### config.mk
export PLATFORM = ihp-sg13g2
export DESIGN_NAME = sram_bus_bridge_flat
export DESIGN_NICKNAME = d
export VERILOG_FILES = /design/src/rtl/sram_bus_bridge_if.sv /design/src/rtl/sram_bus_bridge.sv /design/src/flat_wrapper.sv
export SDC_FILE = /design/constraint.sdc
export NUM_CORES = 1
export LEC_CHECK = 0
export BUFFER_PORTS_ARGS = -buffer_cell sg13g2_buf_2
export CAP_MARGIN = 30
export CORE_ASPECT_RATIO = 1.1
export CORE_UTILIZATION = 49
export CTS_CLUSTER_SIZE = 4
export DETAILED_ROUTE_END_ITERATION = 8
export GPL_TIMING_DRIVEN = 0
export PLACE_DENSITY_LB_ADDON = 0.08
export SLEW_MARGIN = 20
export SYNTH_ARGS = -nofsm -noshare
export SYNTH_HDL_FRONTEND = slang
export SYNTH_SLANG_ARGS = --single-unit
### constraint.sdc
create_clock -name clk -period 1.3 [get_ports clk]
set_clock_uncertainty 0.1 [all_clocks]
set_input_delay 0.39 -clock clk [delete_from_list [all_inputs] [get_ports clk]]
set_output_delay 0.39 -clock clk [all_outputs]
set_load 0.005 [all_outputs]
### src/rtl/sram_bus_bridge_if.sv
// Pin-side SRAM bus and memory-side request signals of one sram_bus_bridge.
// The bridge uses the slave view; pads and memory use the master view.
interface sram_bus_bridge_if #(
    parameter int ADDR_W = 22,
    parameter int DATA_W = 16
);
    logic              bus_cs_n;
    logic              bus_we_n;
    logic              bus_oe_n;
    logic [ADDR_W-1:0] bus_addr;
    logic [DATA_W-1:0] bus_din;
    logic [DATA_W-1:0] bus_dout;
    logic              bus_dout_oe;
    logic              mem_ce;
    logic              mem_ce2;
    logic              mem_lb;
    logic              mem_w_en;
    logic              mem_r_en;
    logic [ADDR_W-1:0] mem_w_addr;
    logic [ADDR_W-1:0] mem_r_addr;
    logic [DATA_W-1:0] mem_w_data;
    logic [DATA_W-1:0] mem_r_data;

    modport slave (
        input  bus_cs_n, bus_we_n, bus_oe_n, bus_addr, bus_din, mem_r_data,
        output bus_dout, bus_dout_oe, mem_ce, mem_ce2, mem_lb,
               mem_w_en, mem_r_en, mem_w_addr, mem_r_addr, mem_w_data
    );

    modport master (
        output bus_cs_n, bus_we_n, bus_oe_n, bus_addr, bus_din, mem_r_data,
        input  bus_dout, bus_dout_oe, mem_ce, mem_ce2, mem_lb,
               mem_w_en, mem_r_en, mem_w_addr, mem_r_addr, mem_w_data
    );
endinterface

### src/rtl/sram_bus_bridge.sv
// Turns asynchronous SRAM-style strobes into single-cycle synchronous memory
// requests and returns read data to the pads with a registered output enable.
module sram_bus_bridge #(
    parameter int ADDR_W = 22,
    parameter int DATA_W = 16,
    parameter int RD_LAT = 1
) (
    input  logic               clk,
    input  logic               rst_n,
    sram_bus_bridge_if.slave   bus,
    output logic               busy,
    output logic               ovl_err
);
    localparam int CNT_W = 3;

    typedef enum logic [2:0] {
        IDLE    = 3'd0,
        WR_REQ  = 3'd1,
        WR_HOLD = 3'd2,
        RD_REQ  = 3'd3,
        RD_WAIT = 3'd4,
        RD_HOLD = 3'd5
    } state_t;

    state_t            state_q, state_d;
    logic              cs_meta_q, cs_sync_q, we_meta_q, we_sync_q, oe_meta_q, oe_sync_q;
    logic              cs_meta_d, cs_sync_d, we_meta_d, we_sync_d, oe_meta_d, oe_sync_d;
    logic [CNT_W-1:0]  cnt_q, cnt_d;
    logic              w_en_q, w_en_d, r_en_q, r_en_d;
    logic [ADDR_W-1:0] w_addr_q, w_addr_d, r_addr_q, r_addr_d;
    logic [DATA_W-1:0] w_data_q, w_data_d, dout_q, dout_d;
    logic              dout_oe_q, dout_oe_d, ovl_q, ovl_d, busy_q, busy_d;
    logic              ce_q, ce_d, lb_q, lb_d;
    logic              cs_s, wr_s, rd_s;

    assign cs_s = !cs_sync_q;
    assign wr_s = cs_s & !we_sync_q;
    assign rd_s = cs_s & !oe_sync_q & we_sync_q;

    // Next-state and next-output computation for every flop in the bridge.
    always_comb begin
        cs_meta_d = bus.bus_cs_n;
        cs_sync_d = cs_meta_q;
        we_meta_d = bus.bus_we_n;
        we_sync_d = we_meta_q;
        oe_meta_d = bus.bus_oe_n;
        oe_sync_d = oe_meta_q;
        state_d   = state_q;
        cnt_d     = cnt_q;
        w_en_d    = 1'b0;
        r_en_d    = 1'b0;
        w_addr_d  = '0;
        r_addr_d  = '0;
        w_data_d  = '0;
        dout_d    = dout_q;
        dout_oe_d = 1'b0;
        ovl_d     = ovl_q;
        ce_d      = 1'b1;
        lb_d      = 1'b1;
        case (state_q)
            IDLE: begin
                if (wr_s) begin
                    state_d  = WR_REQ;
                    w_en_d   = 1'b1;
                    w_addr_d = bus.bus_addr;
                    w_data_d = bus.bus_din;
                end else if (rd_s) begin
                    state_d  = RD_REQ;
                    r_en_d   = 1'b1;
                    r_addr_d = bus.bus_addr;
                end else begin
                    state_d = IDLE;
                end
            end
            WR_REQ: state_d = WR_HOLD;
            WR_HOLD: begin
                if (!wr_s) begin
                    state_d = IDLE;
                end else begin
                    state_d = WR_HOLD;
                end
            end
            RD_REQ: begin
                cnt_d   = CNT_W'(RD_LAT);
                state_d = RD_WAIT;
            end
            RD_WAIT: begin
                // A count of one here means r_data is valid in this cycle.
                if (!rd_s) begin
                    ovl_d   = 1'b1;
                    state_d = IDLE;
                end else if (cnt_q <= 3'd1) begin
                    cnt_d     = 3'd0;
                    dout_d    = bus.mem_r_data;
                    dout_oe_d = 1'b1;
                    state_d   = RD_HOLD;
                end else begin
                    cnt_d = cnt_q - 3'd1;
                end
            end
            RD_HOLD: begin
                if (rd_s) begin
                    dout_oe_d = 1'b1;
                end else begin
                    state_d = IDLE;
                end
            end
            default: state_d = IDLE;
        endcase
        busy_d = (state_d != IDLE);
    end

    // State and output registers; synchronizers reset to the inactive level.
    always_ff @(posedge clk) begin
        if (!rst_n) begin
            cs_meta_q <= 1'b1;
            cs_sync_q <= 1'b1;
            we_meta_q <= 1'b1;
            we_sync_q <= 1'b1;
            oe_meta_q <= 1'b1;
            oe_sync_q <= 1'b1;
            state_q   <= IDLE;
            cnt_q     <= 3'd0;
            w_en_q    <= 1'b0;
            r_en_q    <= 1'b0;
            w_addr_q  <= '0;
            r_addr_q  <= '0;
            w_data_q  <= '0;
            dout_q    <= '0;
            dout_oe_q <= 1'b0;
            ovl_q     <= 1'b0;
            busy_q    <= 1'b0;
            ce_q      <= 1'b0;
            lb_q      <= 1'b0;
        end else begin
            cs_meta_q <= cs_meta_d;
            cs_sync_q <= cs_sync_d;
            we_meta_q <= we_meta_d;
            we_sync_q <= we_sync_d;
            oe_meta_q <= oe_meta_d;
            oe_sync_q <= oe_sync_d;
            state_q   <= state_d;
            cnt_q     <= cnt_d;
            w_en_q    <= w_en_d;
            r_en_q    <= r_en_d;
            w_addr_q  <= w_addr_d;
            r_addr_q  <= r_addr_d;
            w_data_q  <= w_data_d;
            dout_q    <= dout_d;
            dout_oe_q <= dout_oe_d;
            ovl_q     <= ovl_d;
            busy_q    <= busy_d;
            ce_q      <= ce_d;
            lb_q      <= lb_d;
        end
    end

    assign bus.bus_dout    = dout_q;
    assign bus.bus_dout_oe = dout_oe_q;
    assign bus.mem_ce      = ce_q;
    assign bus.mem_ce2     = 1'b0;
    assign bus.mem_lb      = lb_q;
    assign bus.mem_w_en    = w_en_q;
    assign bus.mem_r_en    = r_en_q;
    assign bus.mem_w_addr  = w_addr_q;
    assign bus.mem_r_addr  = r_addr_q;
    assign bus.mem_w_data  = w_data_q;
    assign busy            = busy_q;
    assign ovl_err         = ovl_q;
endmodule

### src/flat_wrapper.sv
// flat-port wrapper written by rule: the top's interface ports become plain ports
module sram_bus_bridge_flat 
#(
    parameter int ADDR_W = 22,
    parameter int DATA_W = 16,
    parameter int RD_LAT = 1
)
  (clk, rst_n, busy, ovl_err, bus_bus_cs_n, bus_bus_we_n, bus_bus_oe_n, bus_bus_addr, bus_bus_din, bus_mem_r_data, bus_bus_dout, bus_bus_dout_oe, bus_mem_ce, bus_mem_ce2, bus_mem_lb, bus_mem_w_en, bus_mem_r_en, bus_mem_w_addr, bus_mem_r_addr, bus_mem_w_data);
  sram_bus_bridge_if #(.ADDR_W(ADDR_W), .DATA_W(DATA_W)) bus_i ();
  input  logic clk;
  input  logic rst_n;
  output logic busy;
  output logic ovl_err;
  input wire logic [$bits(bus_i.bus_cs_n)-1:0] bus_bus_cs_n;
  input wire logic [$bits(bus_i.bus_we_n)-1:0] bus_bus_we_n;
  input wire logic [$bits(bus_i.bus_oe_n)-1:0] bus_bus_oe_n;
  input wire logic [$bits(bus_i.bus_addr)-1:0] bus_bus_addr;
  input wire logic [$bits(bus_i.bus_din)-1:0] bus_bus_din;
  input wire logic [$bits(bus_i.mem_r_data)-1:0] bus_mem_r_data;
  output wire logic [$bits(bus_i.bus_dout)-1:0] bus_bus_dout;
  output wire logic [$bits(bus_i.bus_dout_oe)-1:0] bus_bus_dout_oe;
  output wire logic [$bits(bus_i.mem_ce)-1:0] bus_mem_ce;
  output wire logic [$bits(bus_i.mem_ce2)-1:0] bus_mem_ce2;
  output wire logic [$bits(bus_i.mem_lb)-1:0] bus_mem_lb;
  output wire logic [$bits(bus_i.mem_w_en)-1:0] bus_mem_w_en;
  output wire logic [$bits(bus_i.mem_r_en)-1:0] bus_mem_r_en;
  output wire logic [$bits(bus_i.mem_w_addr)-1:0] bus_mem_w_addr;
  output wire logic [$bits(bus_i.mem_r_addr)-1:0] bus_mem_r_addr;
  output wire logic [$bits(bus_i.mem_w_data)-1:0] bus_mem_w_data;
  assign bus_i.bus_cs_n = bus_bus_cs_n;
  assign bus_i.bus_we_n = bus_bus_we_n;
  assign bus_i.bus_oe_n = bus_bus_oe_n;
  assign bus_i.bus_addr = bus_bus_addr;
  assign bus_i.bus_din = bus_bus_din;
  assign bus_i.mem_r_data = bus_mem_r_data;
  assign bus_bus_dout = bus_i.bus_dout;
  assign bus_bus_dout_oe = bus_i.bus_dout_oe;
  assign bus_mem_ce = bus_i.mem_ce;
  assign bus_mem_ce2 = bus_i.mem_ce2;
  assign bus_mem_lb = bus_i.mem_lb;
  assign bus_mem_w_en = bus_i.mem_w_en;
  assign bus_mem_r_en = bus_i.mem_r_en;
  assign bus_mem_w_addr = bus_i.mem_w_addr;
  assign bus_mem_r_addr = bus_i.mem_r_addr;
  assign bus_mem_w_data = bus_i.mem_w_data;
  sram_bus_bridge #(.ADDR_W(ADDR_W), .DATA_W(DATA_W), .RD_LAT(RD_LAT)) u_core (.clk(clk), .rst_n(rst_n), .bus(bus_i), .busy(busy), .ovl_err(ovl_err));
endmodule
==> impl_summary.txt, run 1 <==
----------------------------------------------------
[STA]
  Unrepaired setup endpoints after global routing ... no
  Max-fanout violation count ... 1
  Setup WS post-layout ... 0.0625 ns
  Number of slew-limit violations in the final report ... 0
  Worst relative slew slack ... 92.3%
  Worst Tran Pin Value ... 0.192 ns
  Share of the clock period used by the worst path after layout ... 95.2%
  Setup violation total in the final timing report ... 0
  Max Clock Freq ... 808 MHz
  Min Clock Period, post-route ... 1.24 ns
  Count of final hold-check violations ... 0

[Yosys]
  Top-count cell post-synth ... dfrbpq_1
  Largest cells by area after synthesis ... dfrbpq_1 73%, and2_1 8.8%, o21ai_1 3.2%
  Mux share of post-synthesis cell area ... 0.289%
  Yosys top cell area share ... 73.4%
  Register area share after synthesis ... 73.4%
  Leading cell types by count after synthesis ... 94 x dfrbpq_1, 61 x and2_1, 22 x nand2_1, 22 x o21ai_1, 16 x nand3_1
  Post-Syn Area ... 0.00627 mm2
  Area share of xor/xnor cells in the synthesized design ... 0%
  Library cell with the largest summed area after synthesis ... dfrbpq_1
  Post-Syn Instances ... 279
  Dominant combinational cell family by area after synthesis ... simple AND/OR/NAND/NOR gates
  Count of synthesis-stage warnings from yosys ... 1
  Compound-cell area share of the yosys netlist ... 4.02%
  Fraction of the mapped netlist area in simple logic gates ... 19.8%
  Per-instance average area after synthesis ... 22.5 um2
  Flops & latches, synth ... 94
  Primary FF master, synth ... dfrbpq_1
  Number of distinct library cell variants in the gate-level netlist after synthesis ... 24

[Worst setup path]
  Cell seen most often among critical-path stages ... buf_2
  Kind of cell with the highest combined delay on the critical path ... simple AND/OR/NAND/NOR gates
  Buffers and inverters on the worst path ... 2
  Required @ worst endpoint ... 1.40 ns
  Maximum fanout along the worst path ... 8
  Worst path cell trace ... nand2b_2 > nor4_2 > buf_2 > buf_2 > nand3_1 > o21ai_1
  Critical Path Slowest Stage Cell ... nor4_2
  Setup CP Type ... reg -> reg
  Largest stage delay on the critical path ... 0.22 ns
  Setup crit end kind ... flop
  Arrival @ worst endpoint ... 1.34 ns
  Startpoint Class ... flop

[Run]
  Max Cap Violations ... 0

[Global route]
  GR Layer Usage Metal4 ... 0%
  Layer carrying the most global-route usage ... Metal2
  Antenna violations before repair ... 0
  GR Util Metal3 ... 10.3%
  Largest net degree at the start of global routing ... 17
  Via count of the first global-routing pass ... 2483
  Fraction of Metal2 tracks used by global routing ... 20.3%
  Overall routing resource usage ... 7.40%
  Global-route wire length before repair ... 17600 um
  Gr ovfl total ... 0

[Place]
  Last weighted congestion value of the routability-driven placer ... 0.486
  Cell Area, Placed ... 0.00834 mm2
  Placed insts ... 528
  HPWL after detailed placement ... 9580 um
  Worst slack at placement ... -0.233 ns
  Count of input and output buffers ... 141

[CTS]
  CTS clock-pin slew for the worst setup and hold paths ... 0.04 ns
  Total clock buffers created by CTS ... 17
  CTS tree ... built
  Total clock sinks ... 94
  Clock tree root driver cell ... buf_4
  Clock tree buffer depth ... 2
  Htree depth ... 4
  Source-to-sink clock delay at the later pin of the worst-skew pair ... 0.33 ns

[Status]
  Status ... finished with violations
  Violated checks ... max-fanout violations

[Die]
  Core ar. ... 0.0126 mm2
  Boundary Pins ... 143
  Well Taps ... 0
  Initial Util ... 49.8%
  Die extent in y ... 154 um
  Die Span X ... 143 um
  Total die area ... 0.0220 mm2
  Row cnt ... 31

[Pwr]
  VDD IR-drop max ... 0.00710 V
  Leakage power ... 286 nW
  Power Dens Cells ... 640 mW/mm2

[Routing]
  Post-route ant nets ... 0
  Routed len/inst ... 21.4 um
  Total detailed-routing wirelength ... 11900 um
  Metal3 Wirelength ... 4590 um
  Total Metal4 wirelength after detailed routing ... 100 um
  Total vias in the final route ... 2419
  Detailed-router iteration count before antenna repair ... 4
  Final routed DRC violation total ... 0
  Vias per cell ... 4.36
  Metal2 WL ... 7200 um
  Initial drt markers ... 49

[Cells and area]
  NumNets Final ... 614
  Final design instance area without fill ... 0.00884 mm2
  Final standard cell utilization of the core ... 70.2%
  Antenna diode count ... 0
  Synthesis-to-layout area growth ... 40.9%
  Final Instance Count excl. Fillers ... 555
  Fraction of final layout cells with drive strength greater than 1 ... 32.4%

[Min path]
  Classification of the worst-slack hold path ... in -> reg

----------------------------------------------------
## power by group
group          switching (mW)  internal, mW
Combinational          0.0756        0.0661
Clock                   0.666         0.931
Sequential            0.00623          3.91
## routing by layer
layer,vias up,part of all wire (%)
Metal5,-,0
Metal4,0,0.84
Metal3,14,39
Metal2,966,61
Metal1,1439,-
## kinds of logic (layout without fill, tap and decap cells)
group | Yosys count | count (layout)
buf+inv | 19 | 202
mux | 1 | 1
other cells | 2 | 95
compound gates | 27 | 27
simple gates | 136 | 136
flops | 94 | 94
## sequential cells by signal, summed over array words and instances (netlist names)
name and cells:
u_core.bus.mem_r_en 1, u_core.oe_sync_q 1, u_core.bus.mem_w_addr 22, u_core.bus.mem_r_addr 22, u_core.cnt_q 3, u_core.busy 1, u_core.bus.bus_dout_oe 1, u_core.bus.mem_w_data 16
u_core.ovl_err 1, u_core.we_sync_q 1, u_core.state_q 3, u_core.bus.mem_w_en 1, u_core.oe_meta_q 1, u_core.we_meta_q 1, u_core.cs_meta_q 1, u_core.bus.bus_dout 16
u_core.cs_sync_q 1, u_core.bus.mem_ce 1
## cell type report
class | count | area (um2)
clock inverters | 2 | 10.9
inverters | 2 | 10.9
tie cells | 95 | 689
clock buffers | 17 | 392
plain buffers | 17 | 131
fillers | 597 | 3760
repair buffers | 164 | 1460
multi-input cells | 164 | 1530
flip-flops and latches | 94 | 4610
## worst paths after layout
path                          start                      to  slack [ns]  cells past startpoint
setup / recovery  u_core.state_q[1]  u_core.bus.bus_dout[9]        0.06                      6
hold / removal                rst_n       u_core.bus.mem_ce        0.08                      1
setup reg to reg  u_core.state_q[1]  u_core.bus.bus_dout[9]        0.06                      6
hold reg to reg    u_core.oe_meta_q        u_core.oe_sync_q        0.17                      1
## cells in the final DEF, fill, tap and decap left out, types with 3 or more instances in the layout
cell and n:
nand2_1 21, buf_2 150, tiehi 94, nor2b_1 3, o21ai_1 22, dfrbpq_1 90, nand2b_1 9, and2_1 61
buf_1 30, dfrbpq_2 4, inv_1 4, nand3_1 16, nor2_1 8, buf_8 16
## through the flow
stage	hold WS (ns)	TNS, ns	power, mW
after floorplan	0.153	0	4.01
after global placement	0.155	-1.36	4.09
after detailed placement	0.159	-10.0	4.09
after CTS	0.0748	0	5.69
after global routing	0.0641	0	5.83
final	0.0827	0	5.66
## repair_timing
action,4_1_cts,5_1_grt
setup buffers,2,6
endpoints found under the setup margin,40,62
pin swaps,2,3
hold buffers,0,0
resized for setup,8,8
Power figures use the tool's default switching activity.
==> inputs of run 2 (changes only) <==
REMOVE_ABC_BUFFERS = 1   (was not set)
==> run 2 against run 1 <==
The run still ends with max-fanout violations unresolved. Worst setup slack gained 0.015 ns. Core utilization shrank 0.24 points. Final cell count shrank 2.2%. Highest routed layer unchanged. First-iteration DRC count grew 100%. Count of clock-buffer cells in the layout is the same. Sequential cell count is the same. Die area is the same.
==> impl_summary.txt, run 2 (synthesized netlist as in run 1, its figures left out) <==
----------------------------------------------------
[Pwr]
  Relative contribution of sequential cells to total power ... 69.4% (about the same)
  Overall power after layout ... 5.64 mW (-0.26%)
  Power Dens Cells ... 640 mW/mm2 (about the same)
  Switching part of the total power ... 13.0% (-0.19 points)
  Leakage power ... 293 nW (+2.3%)
  Clk pwr share ... 28.1% (about the same)
  VDD IR-drop max ... 0.00602 V (-15%)
  Gate power share ... 2.4% (about the same)
  Power Internal ... 4.91 mW (about the same)
  Switching power summed over all nets ... 0.735 mW (-1.7%)

[Routing]
  Total vias in the final route ... 2405 (-0.58%)
  Total detailed-routing wirelength ... 11700 um (-1.6%)
  Vias per cell ... 4.43 (+1.6%)
  Post-route ant nets ... 0 (unchanged)
  Final routed DRC violation total ... 0 (unchanged)
  Detailed-router iteration count before antenna repair ... 4 (unchanged)
  Routed len/inst ... 21.6 um (+0.53%)
  Initial drt markers ... 99 (+100%)

[Die]
  Well Taps ... 0 (unchanged)
  Row cnt ... 31 (unchanged)
  Core ar. ... 0.0126 mm2 (unchanged)
  Total die area ... 0.0220 mm2 (unchanged)
  Initial Util ... 49.8% (unchanged)
  Die Span X ... 143 um (unchanged)
  Die extent in y ... 154 um (unchanged)
  Boundary Pins ... 143 (unchanged)

[CTS]
  Total clock sinks ... 94 (unchanged)
  Clock tree root driver cell ... buf_4
  Total clock buffers created by CTS ... 17 (unchanged)
  Htree depth ... 4 (unchanged)
  CTS tree ... built
  CTS clock-pin slew for the worst setup and hold paths ... 0.03 ns (about the same)
  Source-to-sink clock delay at the later pin of the worst-skew pair ... 0.33 ns (about the same)
  Clock tree buffer depth ... 2 (unchanged)
  Number of hold-repair buffers added at the cts stage ... 0 (unchanged)

[STA]
  Min Clock Period, post-route ... 1.22 ns (-0.0148 ns)
  Max Clock Freq ... 818 MHz (+1.2%)
  Worst-case hold slack ... 0.106 ns (+0.0230 ns)
  Worst Tran Pin Value ... 0.186 ns (-0.00599 ns)
  Count of final hold-check violations ... 0 (unchanged)
  Setup WS post-layout ... 0.0773 ns (+0.0148 ns)
  Setup TNS after final layout ... 0 ns (unchanged)
  Max-fanout violation count ... 1 (unchanged)
  Number of slew-limit violations in the final report ... 0 (unchanged)
  Setup violation total in the final timing report ... 0 (unchanged)
  Share of the clock period used by the worst path after layout ... 94.1% (-1.1 points)
  Worst relative slew slack ... 92.6% (+0.24 points)

[Worst setup path]
  Setup crit end kind ... flop
  Maximum fanout along the worst path ... 8 (unchanged)
  Worst path cell trace ... buf_4 > or3_1 > nor4_2 > buf_2 > buf_8 > buf_2 > nand3_1 > o21ai_1
  Cell seen most often among critical-path stages ... buf_2
  Setup CP Type ... reg -> reg
  Kind of cell with the highest combined delay on the critical path ... buffers and inverters
  Buffers and inverters on the worst path ... 4 (+2)
  Required @ worst endpoint ... 1.40 ns (about the same)
  Largest stage delay on the critical path ... 0.18 ns (-0.04 ns)
  Startpoint Class ... flop
  Arrival @ worst endpoint ... 1.32 ns (-0.02 ns)
  Critical Path Slowest Stage Cell ... dfrbpq_1

[Place]
  Last weighted congestion value of the routability-driven placer ... 0.551 (+13%)
  Count of input and output buffers ... 141 (unchanged)
  Placed insts ... 524 (-0.76%)
  Cell Area, Placed ... 0.00830 mm2 (-0.44%)
  HPWL after detailed placement ... 9560 um (-0.26%)
  Worst slack at placement ... -0.726 ns (-0.492 ns)

[Cells and area]
  Final design instance area without fill ... 0.00881 mm2 (-0.35%)
  Antenna diode count ... 0 (unchanged)
  Synthesis-to-layout area growth ... 40.4%
  Highest-count cells in the layout ignoring fill and taps ... 150 x buf_2, 94 x tiehi, 92 x dfrbpq_1, 61 x and2_1, 22 x o21ai_1
  Final standard cell utilization of the core ... 69.9% (-0.24 points)
  Leading cell type in the layout, fill and taps excluded ... buf_2
  Fraction of final layout cells with drive strength greater than 1 ... 33.5% (+1.1 points)
  Final Instance Count excl. Fillers ... 543 (-2.2%)
  NumNets Final ... 602 (-2.0%)

[Global route]
  Global-route wire length before repair ... 17700 um (+0.29%)
  Gr ovfl total ... 0 (unchanged)
  Largest net degree at the start of global routing ... 17 (unchanged)
  Antenna violations before repair ... 0 (unchanged)
  Via count of the first global-routing pass ... 2595 (+4.5%)
  Overall routing resource usage ... 7.41% (+0.014 points)

[Min path]
  Classification of the worst-slack hold path ... in -> reg

[Status]
  Status ... finished with violations
  Violated checks ... max-fanout violations

[Run]
  Max Cap Violations ... 0 (unchanged)

----------------------------------------------------
## run 2: path summary, 6_finish.rpt
path	start	to	slack [ns]	depth (start not counted)
max reg2reg	u_core.state_q[0]	u_core.bus.bus_dout[6]	0.08	8
min	bus_bus_din[3]	u_core.bus.mem_w_data[3]	0.11	2
min reg2reg	u_core.cs_meta_q	u_core.cs_sync_q	0.16	1
max	u_core.state_q[0]	u_core.bus.bus_dout[6]	0.08	8
## run 2: cell type report
cell class,count,area (um2)
fill,584,3790
inverter,2,10.9
multi-input combinational,164,1530
clock inverter,2,10.9
clock buffer,17,392
timing repair buffer,169,1570
tie,95,689
sequential,94,4610
## run 2: per-layer routing
layer | routed length (um) | global-route usage (%) | up-vias
Metal2 | 7060 | 20.1 | 967
Metal5 | 0 | 0 | -
Metal1 | - | - | 1414
Metal4 | 121 | 0 | 0
Metal3 | 4520 | 10.5 | 24
## run 2: power groups by stage
stage          logic, mW  registers [mW]  clock network (mW)
5_1_grt            0.157            3.91                1.75
3_3_place_gp       0.121            3.96                   0
3_5_place_dp       0.132            3.96                   0
2_1_floorplan     0.0427            3.96                   0
4_1_cts            0.131            3.91                1.64
6_report           0.138            3.92                1.59
## run 2: timing repair
action,in CTS,in global routing
resized for setup,15,15
pin swaps,0,0
setup buffers,2,0
endpoints found under the setup margin,71,51
==> inputs of run 3 (changes only) <==
BUFFER_PORTS_ARGS = -buffer_cell sg13g2_buf_4   (was -buffer_cell sg13g2_buf_2)
CELL_PAD_IN_SITES_DETAIL_PLACEMENT = 1   (was not set)
CELL_PAD_IN_SITES_GLOBAL_PLACEMENT = 1   (was not set)
CORE_UTILIZATION = 39   (was 49)
RECOVER_POWER = 25   (was not set)
==> run 3 against run 2 <==
The run still ends with max-fanout violations unresolved. Maximum frequency is 4.2% lower. Sequential share of layout area fell by 5.4 points. Die area grew 19%. Wire length is 22% higher. Count of clock-buffer cells in the layout unchanged. Largest cell class unchanged. Highest routed layer is now Metal5.
==> impl_summary.txt, run 3 (synthesized netlist as in run 1, its figures left out) <==
----------------------------------------------------
[Worst setup path]
  Setup crit end kind ... flop
  Setup CP Type ... reg -> reg
  Maximum fanout along the worst path ... 7 (-1)
  Launch point of the critical path ... u_core.state_q[0]
  Required @ worst endpoint ... 1.40 ns (about the same)
  Arrival @ worst endpoint ... 1.38 ns (+0.06 ns)
  R2R Path Start ... u_core.state_q[0]
  Startpoint Class ... flop

[Cells and area]
  Leading cell type in the layout, fill and taps excluded ... buf_4
  Storage cell area ... 0.00461 mm2 (unchanged)
  Number of filler cells placed in the layout ... 943 (+61%)
  Final Instance Count excl. Fillers ... 558 (+2.8%)
  Highest-count cells in the layout ignoring fill and taps ... 148 x buf_4, 94 x tiehi, 92 x dfrbpq_1, 61 x and2_1, 22 x o21ai_1
  Synthesis-to-layout area growth ... 56.4%
  Final design instance area without fill ... 0.00982 mm2 (+11%)
  Antenna diode count ... 0 (unchanged)
  NumNets Final ... 617 (+2.5%)
  Fraction of final layout cells with drive strength greater than 1 ... 33.9% (+0.35 points)
  Area of the multi-input gates ... 0.00153 mm2 (-0.24%)

[Die]
  Initial Util ... 40.5% (-9.3 points)
  Total die area ... 0.0262 mm2 (+19%)
  Die Span X ... 156 um (+9.1%)
  Row cnt ... 34 (+9.7%)
  Well Taps ... 0 (unchanged)
  Boundary Pins ... 143 (unchanged)
  Core ar. ... 0.0155 mm2 (+23%)
  Die extent in y ... 168 um (+9.3%)

[Global route]
  Gr ovfl total ... 0 (unchanged)
  Via count of the first global-routing pass ... 2713 (+4.5%)
  Overall routing resource usage ... 7.57% (+0.16 points)
  GR Util Metal3 ... 9.99% (-0.47 points)
  Layer carrying the most global-route usage ... Metal2
  Fraction of Metal2 tracks used by global routing ... 21.5% (+1.4 points)
  GR Layer Usage Metal4 ... 0% (unchanged)
  Largest net degree at the start of global routing ... 17 (unchanged)
  Antenna violations before repair ... 0 (unchanged)
  Global-route wire length before repair ... 21300 um (+20%)

[Routing]
  Total Metal4 wirelength after detailed routing ... 177 um (+46%)
  Detailed-router iteration count before antenna repair ... 4 (unchanged)
  Total detailed-routing wirelength ... 14300 um (+22%)
  Metal3 Wirelength ... 5050 um (+12%)
  Routed len/inst ... 25.6 um (+19%)
  Metal2 WL ... 9050 um (+28%)
  Initial drt markers ... 118 (+19%)
  Final routed DRC violation total ... 0 (unchanged)
  Post-route ant nets ... 0 (unchanged)
  Vias per cell ... 4.48 (+1.1%)
  Total vias in the final route ... 2499 (+3.9%)

[STA]
  Max-fanout violation count ... 1 (unchanged)
  Setup TNS after final layout ... 0 ns (unchanged)
  Count of final hold-check violations ... 0 (unchanged)
  Share of the clock period used by the worst path after layout ... 98.2% (+4.1 points)
  Number of slew-limit violations in the final report ... 0 (unchanged)
  Unrepaired setup endpoints after global routing ... yes
  Min Clock Period, post-route ... 1.28 ns (+0.0539 ns)
  Worst Tran Pin Value ... 0.190 ns (+0.00330 ns)
  Worst relative slew slack ... 92.4% (-0.13 points)
  Max Clock Freq ... 783 MHz (-4.2%)
  Setup WS post-layout ... 0.0234 ns (-0.0539 ns)
  Setup violation total in the final timing report ... 0 (unchanged)

[Place]
  Placed insts ... 521 (-0.57%)
  HPWL after detailed placement ... 11400 um (+20%)
  Last weighted congestion value of the routability-driven placer ... 0.569 (+3.3%)
  Worst slack at placement ... -0.775 ns (-0.0495 ns)
  Count of input and output buffers ... 141 (unchanged)
  Cell Area, Placed ... 0.00905 mm2 (+9.0%)

[Min path]
  Hold wc startpoint ... bus_bus_din[0]
  Classification of the worst-slack hold path ... in -> reg

[CTS]
  Htree depth ... 4 (unchanged)
  CTS clock-pin slew for the worst setup and hold paths ... 0.04 ns (about the same)
  Clock tree buffer depth ... 2 (unchanged)
  CTS tree ... built
  Total clock sinks ... 94 (unchanged)
  Source-to-sink clock delay at the later pin of the worst-skew pair ... 0.33 ns (about the same)
  Clock tree root driver cell ... buf_4
  Total clock buffers created by CTS ... 17 (unchanged)

[Status]
  Status ... finished with violations
  Violated checks ... max-fanout violations

[Run]
  Max Cap Violations ... 0 (unchanged)

[Pwr]
  Leakage power ... 383 nW (+31%)
  VDD IR-drop max ... 0.0166 V (+180%)
  Power Dens Cells ... 583 mW/mm2 (-9.0%)
  Overall power after layout ... 5.72 mW (+1.4%)

----------------------------------------------------
==> run 3: changes by cell type in the layout (fill, tap and decap cells not counted), sizes merged <==
cell	before	now
buf	186	201
==> run 3: path summary, 6_finish.rpt <==
path | endpoint | cells past startpoint | slack, ns
hold / removal | u_core.bus.mem_w_data[0] | 2 | 0.10
setup reg to reg | u_core.bus.bus_dout[13] | 8 | 0.02
setup / recovery | u_core.bus.bus_dout[13] | 8 | 0.02
hold reg to reg | u_core.cs_sync_q | 1 | 0.17
==> run 3: cell type report <==
cell class	instances	area share (%)
sequential	94	47.0
multi-input combinational	164	15.5
clock inverter	2	0.111
inverter	2	0.111
clock buffer	17	3.99
tie	95	7.02
timing repair buffer	184	26.3
==> run 3: repair_timing <==
action | CTS | global route
setup buffers | 5 | 14
pin swaps | 1 | 11
setup endpoints to repair | 78 | 66
resized for setup | 30 | 18
hold buffers | 0 | 0
cloned | 0 | 0
==> run 3: worst max-delay path, stage by stage, from the launching register on <==
cell	delay, ns
dfrbpq_2	0.19
buf_8	0.08
or3_1	0.15
nor4_2	0.14
buf_2	0.16
buf_8	0.11
buf_8	0.07
nand3_1	0.08
o21ai_1	0.06
==> run 3: power by group <==
group          internal [mW]  switching [mW]
Combinational          0.108          0.0790
Clock                  0.932           0.684
Sequential              3.91         0.00663
Total                   4.95           0.770
==> run 3: layer usage <==
layer	part of all wire [%]	vias to the layer above
Metal4	1.2	3
Metal2	63	1020
Metal5	0.056	-
Metal3	35	29
Metal1	-	1447
==> run 3: metrics by stage <==
| step | util [%] | hold slack, ns |
|---|---|---|
| finish | 63.4 | 0.101 |
| global route | 63.4 | 0.0672 |
| CTS | 62.0 | 0.0859 |
| detailed placement | 58.4 | 0.159 |
| global placement | 57.3 | 0.155 |
| floorplan | - | 0.152 |
